<file path="config.mk">
export PLATFORM = asap7
export DESIGN_NAME = line_stepper
export DESIGN_NICKNAME = d
export VERILOG_FILES = /design/src/rtl/line_stepper.sv
export SDC_FILE = /design/constraint.sdc
export NUM_CORES = 1
export LEC_CHECK = 0
export BUFFER_PORTS_ARGS = -buffer_cell BUFx2_ASAP7_75t_R
export CAP_MARGIN = 10
export CORE_UTILIZATION = 45
export CORNER = TC
export DETAILED_ROUTE_END_ITERATION = 7
export GPL_TIMING_DRIVEN = 0
export PLACE_DENSITY = 0.74
export SETUP_SLACK_MARGIN = 20.0
export SYNTH_ARGS = -nofsm -noshare
export SYNTH_HDL_FRONTEND = slang
export SYNTH_SLANG_ARGS = --single-unit
export TNS_END_PERCENT = 50
</file>
<file path="constraint.sdc">
# times in ps, capacitances in fF
create_clock -name clk_i -period 780 [get_ports clk_i]
set_input_delay 78 -clock clk_i [delete_from_list [all_inputs] [get_ports clk_i]]
set_output_delay 78 -clock clk_i [all_outputs]
set_load 10 [all_outputs]
</file>
<file path="src/rtl/line_stepper.sv">
// Bresenham line rasteriser: accepts one line segment and streams its pixels
// from (x0,y0) to (x1,y1), one pixel per accepted valid/ready beat.
package types;
  localparam int LINE_BITS = 6;
  typedef struct packed {
    logic [LINE_BITS-1:0] x0;
    logic [LINE_BITS-1:0] y0;
    logic [LINE_BITS-1:0] x1;
    logic [LINE_BITS-1:0] y1;
  } line_t;
endpackage

// Handshakes: a transfer happens on a rising clk edge where valid and ready are
// both high; valid never depends on ready, and once raised it holds (with
// stable data) until that transfer. busy_o mirrors the RUN state of the FSM.
module line_stepper #(
  parameter int LINE_BITS = types::LINE_BITS
) (
  input  logic                   clk_i,
  input  logic                   rst_i,
  input  logic [4*LINE_BITS-1:0] line_i,
  input  logic                   line_valid_i,
  output logic                   line_ready_o,
  output logic [LINE_BITS-1:0]   pix_x_o,
  output logic [LINE_BITS-1:0]   pix_y_o,
  output logic                   pix_valid_o,
  output logic                   pix_last_o,
  input  logic                   pix_ready_i,
  output logic                   busy_o
);
  localparam int EW = LINE_BITS + 2;
  localparam logic [LINE_BITS-1:0] ONE = LINE_BITS'(1);

  typedef enum logic {ST_IDLE, ST_RUN} state_t;

  state_t                r_state;
  logic [LINE_BITS-1:0]  r_cur_x, r_cur_y, r_end_x, r_end_y;
  logic [LINE_BITS-1:0]  r_dx, r_dy_mag;
  logic                  r_sx_neg, r_sy_neg;
  logic signed [EW-1:0]  r_err;
  logic                  r_last;

  logic [LINE_BITS-1:0]  w_x0, w_y0, w_x1, w_y1;
  logic [LINE_BITS-1:0]  w_dx, w_dy_mag;
  logic [EW-1:0]         w_err_init;
  logic                  w_last_init;

  assign {w_x0, w_y0, w_x1, w_y1} = line_i;
  assign w_dx        = (w_x1 >= w_x0) ? (w_x1 - w_x0) : (w_x0 - w_x1);
  assign w_dy_mag    = (w_y1 >= w_y0) ? (w_y1 - w_y0) : (w_y0 - w_y1);
  assign w_err_init  = {2'b00, w_dx} - {2'b00, w_dy_mag};
  assign w_last_init = (w_x0 == w_x1) && (w_y0 == w_y1);

  // Step decision: both tests use e2 = 2*err taken from the old err.
  logic signed [EW:0]    w_e2, w_dx_e, w_dymag_e, w_dy_e, w_err_ext;
  logic signed [EW:0]    w_add_x, w_add_y, w_err_next;
  logic                  w_step_x, w_step_y;
  logic [LINE_BITS-1:0]  w_nx, w_ny;
  logic                  w_last_next;

  assign w_e2       = {r_err, 1'b0};
  assign w_dx_e     = {3'b000, r_dx};
  assign w_dymag_e  = {3'b000, r_dy_mag};
  assign w_dy_e     = -w_dymag_e;
  assign w_err_ext  = {r_err[EW-1], r_err};
  assign w_step_x   = (w_e2 >= w_dy_e);
  assign w_step_y   = (w_e2 <= w_dx_e);
  assign w_add_x    = w_step_x ? w_dy_e : '0;
  assign w_add_y    = w_step_y ? w_dx_e : '0;
  assign w_err_next = w_err_ext + w_add_x + w_add_y;

  assign w_nx = !w_step_x ? r_cur_x : (r_sx_neg ? r_cur_x - ONE : r_cur_x + ONE);
  assign w_ny = !w_step_y ? r_cur_y : (r_sy_neg ? r_cur_y - ONE : r_cur_y + ONE);
  assign w_last_next = (w_nx == r_end_x) && (w_ny == r_end_y);

  always_ff @(posedge clk_i or posedge rst_i) begin
    if (rst_i) begin
      r_state  <= ST_IDLE;
      r_cur_x  <= '0;
      r_cur_y  <= '0;
      r_end_x  <= '0;
      r_end_y  <= '0;
      r_dx     <= '0;
      r_dy_mag <= '0;
      r_sx_neg <= 1'b0;
      r_sy_neg <= 1'b0;
      r_err    <= '0;
      r_last   <= 1'b0;
    end else begin
      case (r_state)
        ST_IDLE: begin
          if (line_valid_i) begin
            r_state  <= ST_RUN;
            r_cur_x  <= w_x0;
            r_cur_y  <= w_y0;
            r_end_x  <= w_x1;
            r_end_y  <= w_y1;
            r_dx     <= w_dx;
            r_dy_mag <= w_dy_mag;
            r_sx_neg <= (w_x1 < w_x0);
            r_sy_neg <= (w_y1 < w_y0);
            r_err    <= w_err_init;
            r_last   <= w_last_init;
          end
        end
        ST_RUN: begin
          if (pix_ready_i) begin
            if (r_last) begin
              r_state <= ST_IDLE;
              r_last  <= 1'b0;
            end else begin
              r_cur_x <= w_nx;
              r_cur_y <= w_ny;
              r_err   <= w_err_next[EW-1:0];
              r_last  <= w_last_next;
            end
          end
        end
        default: r_state <= ST_IDLE;
      endcase
    end
  end

  assign line_ready_o = (r_state == ST_IDLE) && !rst_i;
  assign pix_valid_o  = (r_state == ST_RUN);
  assign busy_o       = (r_state == ST_RUN);
  assign pix_last_o   = r_last;
  assign pix_x_o      = r_cur_x;
  assign pix_y_o      = r_cur_y;
endmodule

</file>
Word-level counts from Yosys, hierarchy flattened

Index checks and enable logic that the tools add are counted.

Bits in registers: 48
Bits of input ports: 28
Output and inout bits: 16
Logic and storage cells: 72

$add $sub $neg: 12
$lt $le $gt $ge: 6
Eq/ne operators: 7
Mux-type cells: 28
Bitwise gates (word level): 1
Reduce and logical (&&, ||, !) cells: 7

Operators with widths:

| cell                  | number |
|---|---|
| $mux W6               | 13 |
| $mux W8               | 4 |
| $eq A6 B6 Y1          | 4 |
| $pmux W6 S2           | 2 |
| $sub A6 B6 Y6         | 4 |
| $pmux W8 S2           | 1 |
| $add A6 B1 Y6 const B | 2 |
| $ge A6 B6 Y1          | 2 |
| $lt A6 B6 Y1          | 2 |
| $sub A6 B1 Y6 const B | 2 |
| $ge A9 B9 Y1          | 1 |
| $le A9 B7 Y1          | 1 |
| $neg A6 Y9            | 1 |
| $add A8 B7 Y8         | 1 |
| $add A8 B8 Y8         | 1 |
| $sub A6 B6 Y7         | 1 |
| $mux W1               | 6 |
| $ne A2 B2 Y1 const B  | 3 |
| $pmux W1 S2           | 2 |
| $reduce_and A2 Y1     | 2 |
| $logic_and A1 B1 Y1   | 3 |
| $reduce_and A3 Y1     | 1 |
| $logic_not A1 Y1      | 1 |
| $not A1 Y1            | 1 |

Depth between registers and ports, before layout

Gate-level depths: netlist (run 1).

Depth in word-level cells: 8
Gate-level depth with buffers: 20
Gate-level depth less buffers: 19

Worst setup path before layout (run 1)

No wires, ideal clock.

Path type: register to register
Start point: register r_dy_mag[1]
End point: register r_err[7]
Setup time: 18.8 ps
Arrival: 627.8 ps
Required time: 761.2 ps
Slack: 133.4 ps
Cell stages (with the launch flop): 21
Path buffers: 2
Clock period less this slack: 646.6 ps
Path through: DFFASRHQNx1 BUFx4f AND4x1 XNOR2x2 AND2x2 AO222x2 BUFx6f OR2x2 FAx1 AND2x2 FAx1 INVx1 MAJx2 MAJx2 AO21x1 OAI21x1 AND3x1 AO33x2 OR3x1 AO21x1 OA21x2

Longest elaborated chain between the ends: 8

Ends and longest elaborated chain:

| element                  | line | source |
|---|---|---|
| start: declaration       | 38   | `logic [LINE_BITS-1:0] r_dx, r_dy_mag;` |
| start signal: assignment | 99   | `r_dy_mag <= w_dy_mag;` |
| $neg A6 Y9 *             | 64   | `assign w_dy_e = -w_dymag_e;` |
| $ge A9 B9 Y1             | 66   | `assign w_step_x = (w_e2 >= w_dy_e);` |
| $mux W8 *                | 68   | `assign w_add_x = w_step_x ? w_dy_e : '0;` |
| $add A8 B8 Y8 *          | 70   | `assign w_err_next = w_err_ext + w_add_x + w_add_y;` |
| $add A8 B7 Y8 *          | 70   |  |
| $mux W8 *                | 108  | `if (r_last) begin` |
| $mux W8 *                | 107  | `if (pix_ready_i) begin` |
| $pmux W8 S2 *            | 90   | `case (r_state)` |
| end signal: assignment   | 102  | `r_err <= w_err_init;` |
| end signal: assignment   | 114  | `r_err <= w_err_next[EW-1:0];` |
| end: declaration         | 40   | `logic signed [EW-1:0] r_err;` |

Mark *: on every way between the ends. The rest lies on a longest branch, timed or not. The select of a mux whose other input is x is not followed.
A chain may end at the register's enable or synchronous reset.

Final worst setup path (run 1)

Same ends and word-level chain as after synthesis.

==> impl_metrics.env, run 1 <==
export IMPL_status="completed"
export IMPL_drt_iter0_markers=132
export IMPL_cts_buffer_depth=2
export IMPL_cp_num_buf_inv=3
export IMPL_ant_nets=0
export IMPL_ys_seq_area_frac=0.259
export IMPL_grt_first_pass_wirelength_mm=2.49
export IMPL_finalSetupTns_ps=0
export IMPL_cts_htree_levels=2
export IMPL_num_vias=5271
export IMPL_p_int_mw=0.444
export IMPL_root_buffer="BUFx4"
export IMPL_slew_viol_final=0
export IMPL_rsz0062_at_grt="false"
export IMPL_portBuffers=41
export IMPL_overflow=0
export IMPL_layout_nets=662
export IMPL_skew_ps=4.65
export IMPL_die_height_um=14.5
export IMPL_cts_tree="done"
export IMPL_num_antenna_cells=0
export IMPL_start_util=0.466
export IMPL_ios=44
export IMPL_grt_pass1_vias=4898
export IMPL_grt_max_degree=31
export IMPL_worstPathCellList="BUFx4f -> AND4x1 -> XNOR2x2 -> AND2x2 -> AO222x2 -> INVx2 -> OAI21x1 -> FAx1 -> FAx1 -> INVx1 -> MAJx2 -> MAJx2 -> AO21x1 -> OAI21x1 -> AND3x1 -> AO33x2 -> OR3x1 -> AO21x1 -> OA21x2"
export IMPL_power_density_nw_per_um2=9800
export IMPL_crit_family="adder cells"
export IMPL_vias_per_cell=7.39
export IMPL_final_cell_mix="62 x INVx1, 59 x BUFx2, 54 x XNOR2x2"
export IMPL_syn_cell_area_um2=70.3
export IMPL_hold_violations=0
export IMPL_ys_ff_latch=48
export IMPL_tightest_slew_ps=113
export IMPL_cap_violations=0
export IMPL_pwr_share_seq=0.186
export IMPL_core_area_um2=151
export IMPL_p_switching_mw=0.331
export IMPL_synth_warnings=1
export IMPL_max_stage_delay_ps=91
export IMPL_p_leak_nw=53.9
export IMPL_setup_slack_ps=83.2
export IMPL_cts_resized=0
export IMPL_cp_depth=19
export IMPL_ir_worst_vdd_v=0.00313
export IMPL_layout_drive_gt1_share=0.409
export IMPL_slew_headroom=0.648
export IMPL_ctsHoldBuffers=0
export IMPL_synth_cells=526
export IMPL_cts_made_buffers=5
export IMPL_route_detailed_wl_per_inst_um=2.20
export IMPL_cp_start_kind="flip-flop"
export IMPL_fin_crit_sh=0.893
export IMPL_place_gp_congestion=0.604
export IMPL_cts_sinks=48
export IMPL_clk_latency_ps=60
export IMPL_fmax_mhz=1440
export IMPL_fin_crit_ps=697
export IMPL_crit_arrival_ps=740
export IMPL_core_rowCount=45
export IMPL_ys_types=49
export IMPL_path_max_fanout=8
export IMPL_crit_path_end_kind="flip-flop"
export IMPL_hold_class="input pin to async pin"
export IMPL_worst_ep_required_time_ps=823
export IMPL_r2r_cells=19
export IMPL_power_frac_clock=0.056
export IMPL_synthToLayoutAreaGrowth_pct=12.6
export IMPL_drt_total_wl_mm=1.57
export IMPL_pre_cts_ws_ps=95.7
export IMPL_comb_power_share=0.758
export IMPL_slowest_stage="FAx1"
export IMPL_switching_share=0.427
export IMPL_finalSetupViolations=0
export IMPL_path_clk_slew_ps=29
export IMPL_syn_avg_cell_area_um2=0.134
export IMPL_place_hpwl_mm=1.26
export IMPL_drc=0
export IMPL_postCtsSetupRepairBufs=0
export IMPL_drt_pass1_iterations=4
export IMPL_grt_use_total=0.0926
export IMPL_dieWidth_um=14.5
export IMPL_final_common_cell="INVx1"
export IMPL_criticalPathCategory="flip-flop to flip-flop"
export IMPL_die_area_um2=210
cell type report:
| type | instances | area (µm²) |
|---|---|---|
| Buffer | 24 | 2.11 |
| Multi-Input combinational cell | 389 | 47.1 |
| Inverter | 64 | 2.83 |
| Fill cell | 744 | 71.7 |
| Timing Repair Buffer | 42 | 3.31 |
| Sequential cell | 48 | 18.2 |
| Clock inverter | 1 | 0.0729 |
| Tap cell | 90 | 2.62 |
| Tie cell | 48 | 2.10 |
| Clock buffer | 7 | 0.787 |
worst register-to-register path: cells and delay by family, from the launching register on:
kind	cells	stage delay, ps
AO/OA/AOI/OAI	7	181
XOR/XNOR	1	44
adder cells (fa/ha/maj)	4	203
buffers and inverters	3	74
flip-flops	1	61
AND/OR/NAND/NOR	4	117
path summary, 6_finish.rpt:
check / from / end / slack, ps
hold / removal: rst_i / pix_y_o[3] / 35
min in group clk_i: line_i[9] / r_end_x[3] / 41
setup / recovery: r_dy_mag[1] / r_err[7] / 83
max in group asynchronous: rst_i / r_sx_neg / 670
hold reg to reg: r_dx[0] / r_dx[0] / 59
setup reg to reg: r_dy_mag[1] / r_err[7] / 83
sequential cells by signal (all words and copies together), names as in the netlist:
register,count
r_dx,6
pix_y_o,6
pix_x_o,6
r_err,8
r_sy_neg,1
busy_o,1
pix_last_o,1
r_end_x,6
r_end_y,6
r_sx_neg,1
r_dy_mag,6
through the flow:
| stage | hold slack [ps] | cell area, µm² | util | power, mW | cells |
|---|---|---|---|---|---|
| final | 35.1 | 79.2 | 0.525 | 0.776 | 713 |
| after global routing | 36.3 | 79.2 | 0.525 | 0.804 | 713 |
| after CTS | 35.9 | 79.2 | 0.525 | 0.775 | 713 |
| after detailed placement | 59.9 | 78.3 | 0.519 | 0.730 | 705 |
| after global placement | 59.6 | 78.0 | 0.517 | 0.723 | 704 |
| after floorplan | 55.9 | 72.3 | - | 0.670 | 573 |
power groups by stage:
stage	logic (mW)	clock network [mW]	registers [mW]
2_1_floorplan	0.529	0	0.141
3_3_place_gp	0.577	0	0.146
3_5_place_dp	0.584	0	0.146
4_1_cts	0.587	0.0440	0.144
5_1_grt	0.611	0.0461	0.146
6_report	0.588	0.0437	0.144
metal layers:
metal / vias to the layer above / global-route usage / routed length [µm]
M3: 364 / 0.196 / 801
M5: 0 / 0.0269 / 57
M2: 2923 / 0.207 / 544
M7: - / 0 / 0
M6: 0 / 0 / 0
M4: 50 / 0.0183 / 164
M1: 1934 / - / -
logic make-up (layout without fill, tap and decap cells):
logic type | count (synthesis) | after routing | share of synthesized area
fa+ha+maj | 26 | 26 | 0.0610
xor+xnor | 65 | 65 | 0.149
flops | 48 | 48 | 0.259
compound gates | 150 | 150 | 0.264
buf+inv | 88 | 138 | 0.0701
other cells | 1 | 48 | 0.000622
simple gates | 148 | 148 | 0.197
cells in the mapped netlist (all sizes together):
master     number  area share
OR2             7      0.0087
OR3            15       0.019
NOR2           19       0.024
AOI22           3      0.0062
XNOR2          56        0.13
NOR3            2      0.0046
AO221           2      0.0041
OAI22           1      0.0021
AND4            8       0.012
NAND2          43       0.054
DFFASRHQN      48        0.26
AO222           1      0.0025
OA222           3      0.0075
BUF            24       0.030
OA22            5       0.010
TIEHI           1     0.00062
AND5            5       0.011
OA31            3      0.0093
XOR2            9       0.021
OA211          18       0.030
OR4             6      0.0087
AO21           35       0.044
AO33            1      0.0021
OA21           25       0.036
AND2           29       0.037
NAND3           1      0.0023
AO211           4       0.013
AOI221          3      0.0087
AOI21          18       0.030
AOI211          7       0.017
AND3           13       0.016
AO32            4      0.0066
OA33            1      0.0021
INV            64       0.040
AO22           11       0.021
FA             12       0.035
AO31            2      0.0066
MAJ            14       0.026
OAI21           3      0.0050
Power figures use the tool's default switching activity.
==> inputs of run 2 (changes only) <==
Settings changed: CTS_BUF_LIST set to BUFx4_ASAP7_75t_R BUFx8_ASAP7_75t_R BUFx16f_ASAP7_75t_R.
==> impl_metrics.env, run 2 (synthesis results as in run 1) <==
export IMPL_grtUsagem3=0.195
export IMPL_use_m4=0.0183
export IMPL_pre_cts_ws_ps=95.7
export IMPL_hold_class="input pin to async pin"
export IMPL_core_rowCount=45
export IMPL_rsz0062_at_grt="false"
export IMPL_cts_htree_levels=2
export IMPL_cts_tree="done"
export IMPL_start_util=0.466
export IMPL_place_hpwl_mm=1.26
export IMPL_grt_use_total=0.0925
export IMPL_ctsHoldBuffers=0
export IMPL_root_buffer="BUFx4"
export IMPL_use_m2=0.207
export IMPL_dp_cells=705
export IMPL_r2r_start="r_dy_mag[1]"
export IMPL_reg2reg_to="r_err[7]"
export IMPL_fmax_mhz=1440
export IMPL_ir_worst_vdd_v=0.00312
export IMPL_portBuffers=41
export IMPL_hold_ws_ps=34.9
export IMPL_path_clk_slew_ps=29
export IMPL_finalSetupViolations=0
export IMPL_route_detailed_wl_per_inst_um=2.20
export IMPL_core_area_um2=151
export IMPL_ff2ff_setup_slack_ps=83
export IMPL_fin_util=0.524
export IMPL_grt_pass1_vias=4894
export IMPL_r2r_cells=19
export IMPL_crit_path_end_kind="flip-flop"
export IMPL_busiest_layer="M2"
export IMPL_final_seq_area_um2=18.2
export IMPL_crit_arrival_ps=740
export IMPL_layout_nets=662
export IMPL_finalSetupTns_ps=0
export IMPL_status="completed"
export IMPL_p_leak_nw=53.7
export IMPL_die_height_um=14.5
export IMPL_stdcell_count=713
export IMPL_cts_made_buffers=5
export IMPL_grt_first_pass_wirelength_mm=2.49
export IMPL_power_density_nw_per_um2=9770
export IMPL_tightest_slew_ps=113
export IMPL_hold_violations=0
export IMPL_ios=44
export IMPL_slew_headroom=0.648
export IMPL_dieWidth_um=14.5
export IMPL_cp_start_kind="flip-flop"
export IMPL_clk_latency_ps=60
export IMPL_drc=0
export IMPL_slew_viol_final=0
export IMPL_largest_reg_flops=8
export IMPL_die_area_um2=210
export IMPL_final_common_cell="INVx1"
export IMPL_fill_cells=745
export IMPL_setup_slack_ps=83.2
export IMPL_drt_pass1_iterations=4
export IMPL_final_cell_mix="62 x INVx1, 58 x BUFx2, 54 x XNOR2x2"
export IMPL_cts_buffer_depth=2
export IMPL_drt_total_wl_mm=1.57
export IMPL_skew_ps=4.21
export IMPL_fin_crit_ps=697
export IMPL_cts_resized=0
export IMPL_synthToLayoutAreaGrowth_pct=12.4
export IMPL_path_max_fanout=8
export IMPL_drt_iter0_markers=142
export IMPL_grt_max_degree=31
export IMPL_vias_per_cell=7.41
export IMPL_cts_sinks=48
export IMPL_criticalPathCategory="flip-flop to flip-flop"
export IMPL_num_antenna_cells=0
export IMPL_fin_crit_sh=0.893
export IMPL_place_gp_congestion=0.604
export IMPL_multi_input_area_um2=47.1
export IMPL_num_vias=5285
export IMPL_layout_drive_gt1_share=0.409
export IMPL_overflow=0
export IMPL_worst_ep_required_time_ps=823
export IMPL_cap_violations=0
export IMPL_regMostFlops="r_err"
export IMPL_postCtsSetupRepairBufs=0
export IMPL_ant_nets=0
==> run 2: changes by cell type in the layout (fill, tap and decap cells not counted), sizes merged <==
cell | previous run | this run
BUF | 73 | 72
INV | 65 | 66
==> run 2: area by class of cell <==
cell class                 instances  share of cell area
sequential                        48               0.230
buffer                            24              0.0267
clock inverter                     2             0.00166
multi-input combinational        389               0.596
tap                               90              0.0332
tie                               48              0.0266
timing repair buffer              42              0.0419
inverter                          64              0.0358
clock buffer                       6             0.00775
==> run 2: routing by layer <==
metal	vias to the layer above	wire length [µm]	share of wire
M1	1934	-	-
M2	2931	545	0.35
M3	368	801	0.51
M4	52	165	0.11
M5	0	57	0.036
M6	0	0	0
M7	-	0	0
==> run 2: per-stage QoR <==
step                total power, mW  area [µm²]
floorplan                     0.670        72.3
global placement              0.723        78.0
detailed placement            0.730        78.3
CTS                           0.771        79.0
global route                  0.800        79.0
finish                        0.772        79.0
==> run 2: worst max-delay path by stage <==
stage	startpoint	to	depth (start not counted)
after floorplan	r_dy_mag[1]	r_err[7]	20
after global placement	r_dy_mag[1]	r_err[7]	20
after detailed placement	r_dy_mag[1]	r_err[7]	19
after CTS	r_dy_mag[1]	r_err[7]	19
after global routing	r_dy_mag[1]	r_err[7]	19
final	r_dy_mag[1]	r_err[7]	19
==> run 2: power by group <==
part	total, mW	switching, mW	internal [mW]
registers	0.144	0.0345	0.110
logic	0.588	0.272	0.316
clock network	0.0400	0.0252	0.0148
total	0.772	0.332	0.440
==> run 2: worst max-delay path, cell delays in order (launching register included) <==
cell and delay [ps]:
DFFASRHQNx1 61, BUFx4f 26, AND4x1 48, XNOR2x2 44
AND2x2 20, AO222x2 51, INVx2 25, OAI21x1 21
FAx1 91, FAx1 46, INVx1 22, MAJx2 31
MAJx2 33, AO21x1 26, OAI21x1 12, AND3x1 28
AO33x2 34, OR3x1 19, AO21x1 16, OA21x2 21
==> inputs of run 3 (changes only) <==
Settings changed: RECOVER_POWER set to 25, SLEW_MARGIN set to 30.
==> impl_metrics.env, run 3 (synthesis results as in run 1) <==
export IMPL_status="completed"
export IMPL_num_antenna_cells=0
export IMPL_final_cell_mix="63 x INVx1, 60 x BUFx2, 54 x XNOR2x2"
export IMPL_finalSetupTns_ps=0
export IMPL_path_max_fanout=8
export IMPL_cts_htree_levels=2
export IMPL_hold_ws_ps=34.6
export IMPL_fmax_mhz=1450
export IMPL_crit_path_end_kind="flip-flop"
export IMPL_criticalPathCategory="flip-flop to flip-flop"
export IMPL_cts_tree="done"
export IMPL_crit_arrival_ps=732
export IMPL_fill_cells=800
export IMPL_final_seq_area_um2=18.2
export IMPL_cp_start_kind="flip-flop"
export IMPL_cts_resized=0
export IMPL_finalPower_mw=0.770
export IMPL_layout_nets=663
export IMPL_fin_util=0.522
export IMPL_pre_cts_ws_ps=95.6
export IMPL_cts_made_buffers=5
export IMPL_grt_max_degree=23
export IMPL_layout_drive_gt1_share=0.408
export IMPL_grt_use_total=0.0929
export IMPL_portBuffers=41
export IMPL_postCtsSetupRepairBufs=0
export IMPL_ios=44
export IMPL_finalSetupViolations=0
export IMPL_setup_slack_ps=91.6
export IMPL_core_rowCount=45
export IMPL_dp_cells=706
export IMPL_drt_iter0_markers=147
export IMPL_finalInstanceArea_um2=78.8
export IMPL_cts_buffer_depth=2
export IMPL_ctsHoldBuffers=0
export IMPL_clk_latency_ps=60
export IMPL_grt_first_pass_wirelength_mm=2.50
export IMPL_rsz0062_at_grt="false"
export IMPL_route_detailed_wl_per_inst_um=2.20
export IMPL_crit_family="adder cells"
export IMPL_hold_class="input pin to async pin"
export IMPL_power_density_nw_per_um2=9770
export IMPL_die_height_um=14.5
export IMPL_die_area_um2=210
export IMPL_vias_per_cell=7.38
export IMPL_regMostFlops="r_err"
export IMPL_stdcell_count=713
export IMPL_worst_ep_required_time_ps=823
export IMPL_root_buffer="BUFx4"
export IMPL_largest_reg_flops=8
export IMPL_synthToLayoutAreaGrowth_pct=12.1
export IMPL_grt_pass1_vias=4942
export IMPL_start_util=0.466
export IMPL_ant_nets=0
export IMPL_core_area_um2=151
export IMPL_num_vias=5264
export IMPL_fin_crit_ps=688
export IMPL_ir_worst_vdd_v=0.00300
export IMPL_max_stage_delay_ps=90
export IMPL_drc=0
export IMPL_hold_violations=0
export IMPL_p_leak_nw=53.2
export IMPL_multi_input_area_um2=47.1
export IMPL_slowest_stage="FAx1"
export IMPL_fin_crit_sh=0.883
export IMPL_place_gp_congestion=0.604
export IMPL_cap_violations=0
export IMPL_slew_headroom=0.654
export IMPL_slew_viol_final=0
export IMPL_cp_num_buf_inv=3
export IMPL_place_area_um2=78.5
export IMPL_final_common_cell="INVx1"
export IMPL_place_hpwl_mm=1.26
export IMPL_drt_pass1_iterations=4
export IMPL_overflow=0
export IMPL_dieWidth_um=14.5
export IMPL_tightest_slew_ps=111
export IMPL_drt_total_wl_mm=1.57
export IMPL_cts_sinks=48
export IMPL_path_clk_slew_ps=28
export IMPL_skew_ps=4.52
export IMPL_worstPathCellList="BUFx4f -> AND4x1 -> XNOR2x2 -> AND2x2 -> AO222x2 -> INVx2 -> OAI21x1 -> FAx1 -> FAx1 -> INVx1 -> MAJx2 -> MAJx2 -> AO21x1 -> OAI21x1 -> AND3x1 -> AO33x2 -> OR3x1 -> AO21x1 -> OA21x2"
[run 3: worst paths after layout]
check | from | to | slack [ps] | cells past startpoint
hold reg to reg | r_dx[0] | r_dx[0] | 59 | 1
setup reg to reg | r_dy_mag[1] | r_err[7] | 92 | 19
max in group asynchronous | rst_i | pix_x_o[5] | 575 | 4
hold / removal | rst_i | pix_y_o[1] | 35 | 2
min in group clk_i | line_i[9] | r_end_x[3] | 42 | 2
setup / recovery | r_dy_mag[1] | r_err[7] | 92 | 19
[run 3: metal layers]
layer | GRT usage | part of all wire | wire length [µm] | vias up
M7 | 0 | 0 | 0 | -
M6 | 0 | 0 | 0 | 0
M5 | 0.0283 | 0.037 | 58 | 0
M4 | 0.0153 | 0.10 | 161 | 47
M3 | 0.197 | 0.51 | 807 | 348
M2 | 0.209 | 0.34 | 539 | 2932
M1 | - | - | - | 1937
[run 3: layout make-up]
class / count / share of cell area
multi-input cells: 389 / 0.598
flip-flops and latches: 48 / 0.231
repair buffers: 43 / 0.0398
inverters: 64 / 0.0357
well taps: 90 / 0.0333
plain buffers: 24 / 0.0268
tie cells: 48 / 0.0267
clock buffers: 6 / 0.00777
clock inverters: 1 / 0.000740
[run 3: worst reg2reg max path: cells and delay by family (launching register included)]
kind	cells	stage delay (ps)
AND/OR/NAND/NOR	4	117
flip-flops	1	61
AO/OA/AOI/OAI	7	180
XOR/XNOR	1	44
buffers and inverters	3	72
adder cells (fa/ha/maj)	4	200
[run 3: report_power, final]
part           switching [mW]  internal, mW  total, mW
Sequential             0.0344         0.110      0.144
Combinational           0.272         0.315      0.587
Clock                  0.0237        0.0143     0.0380
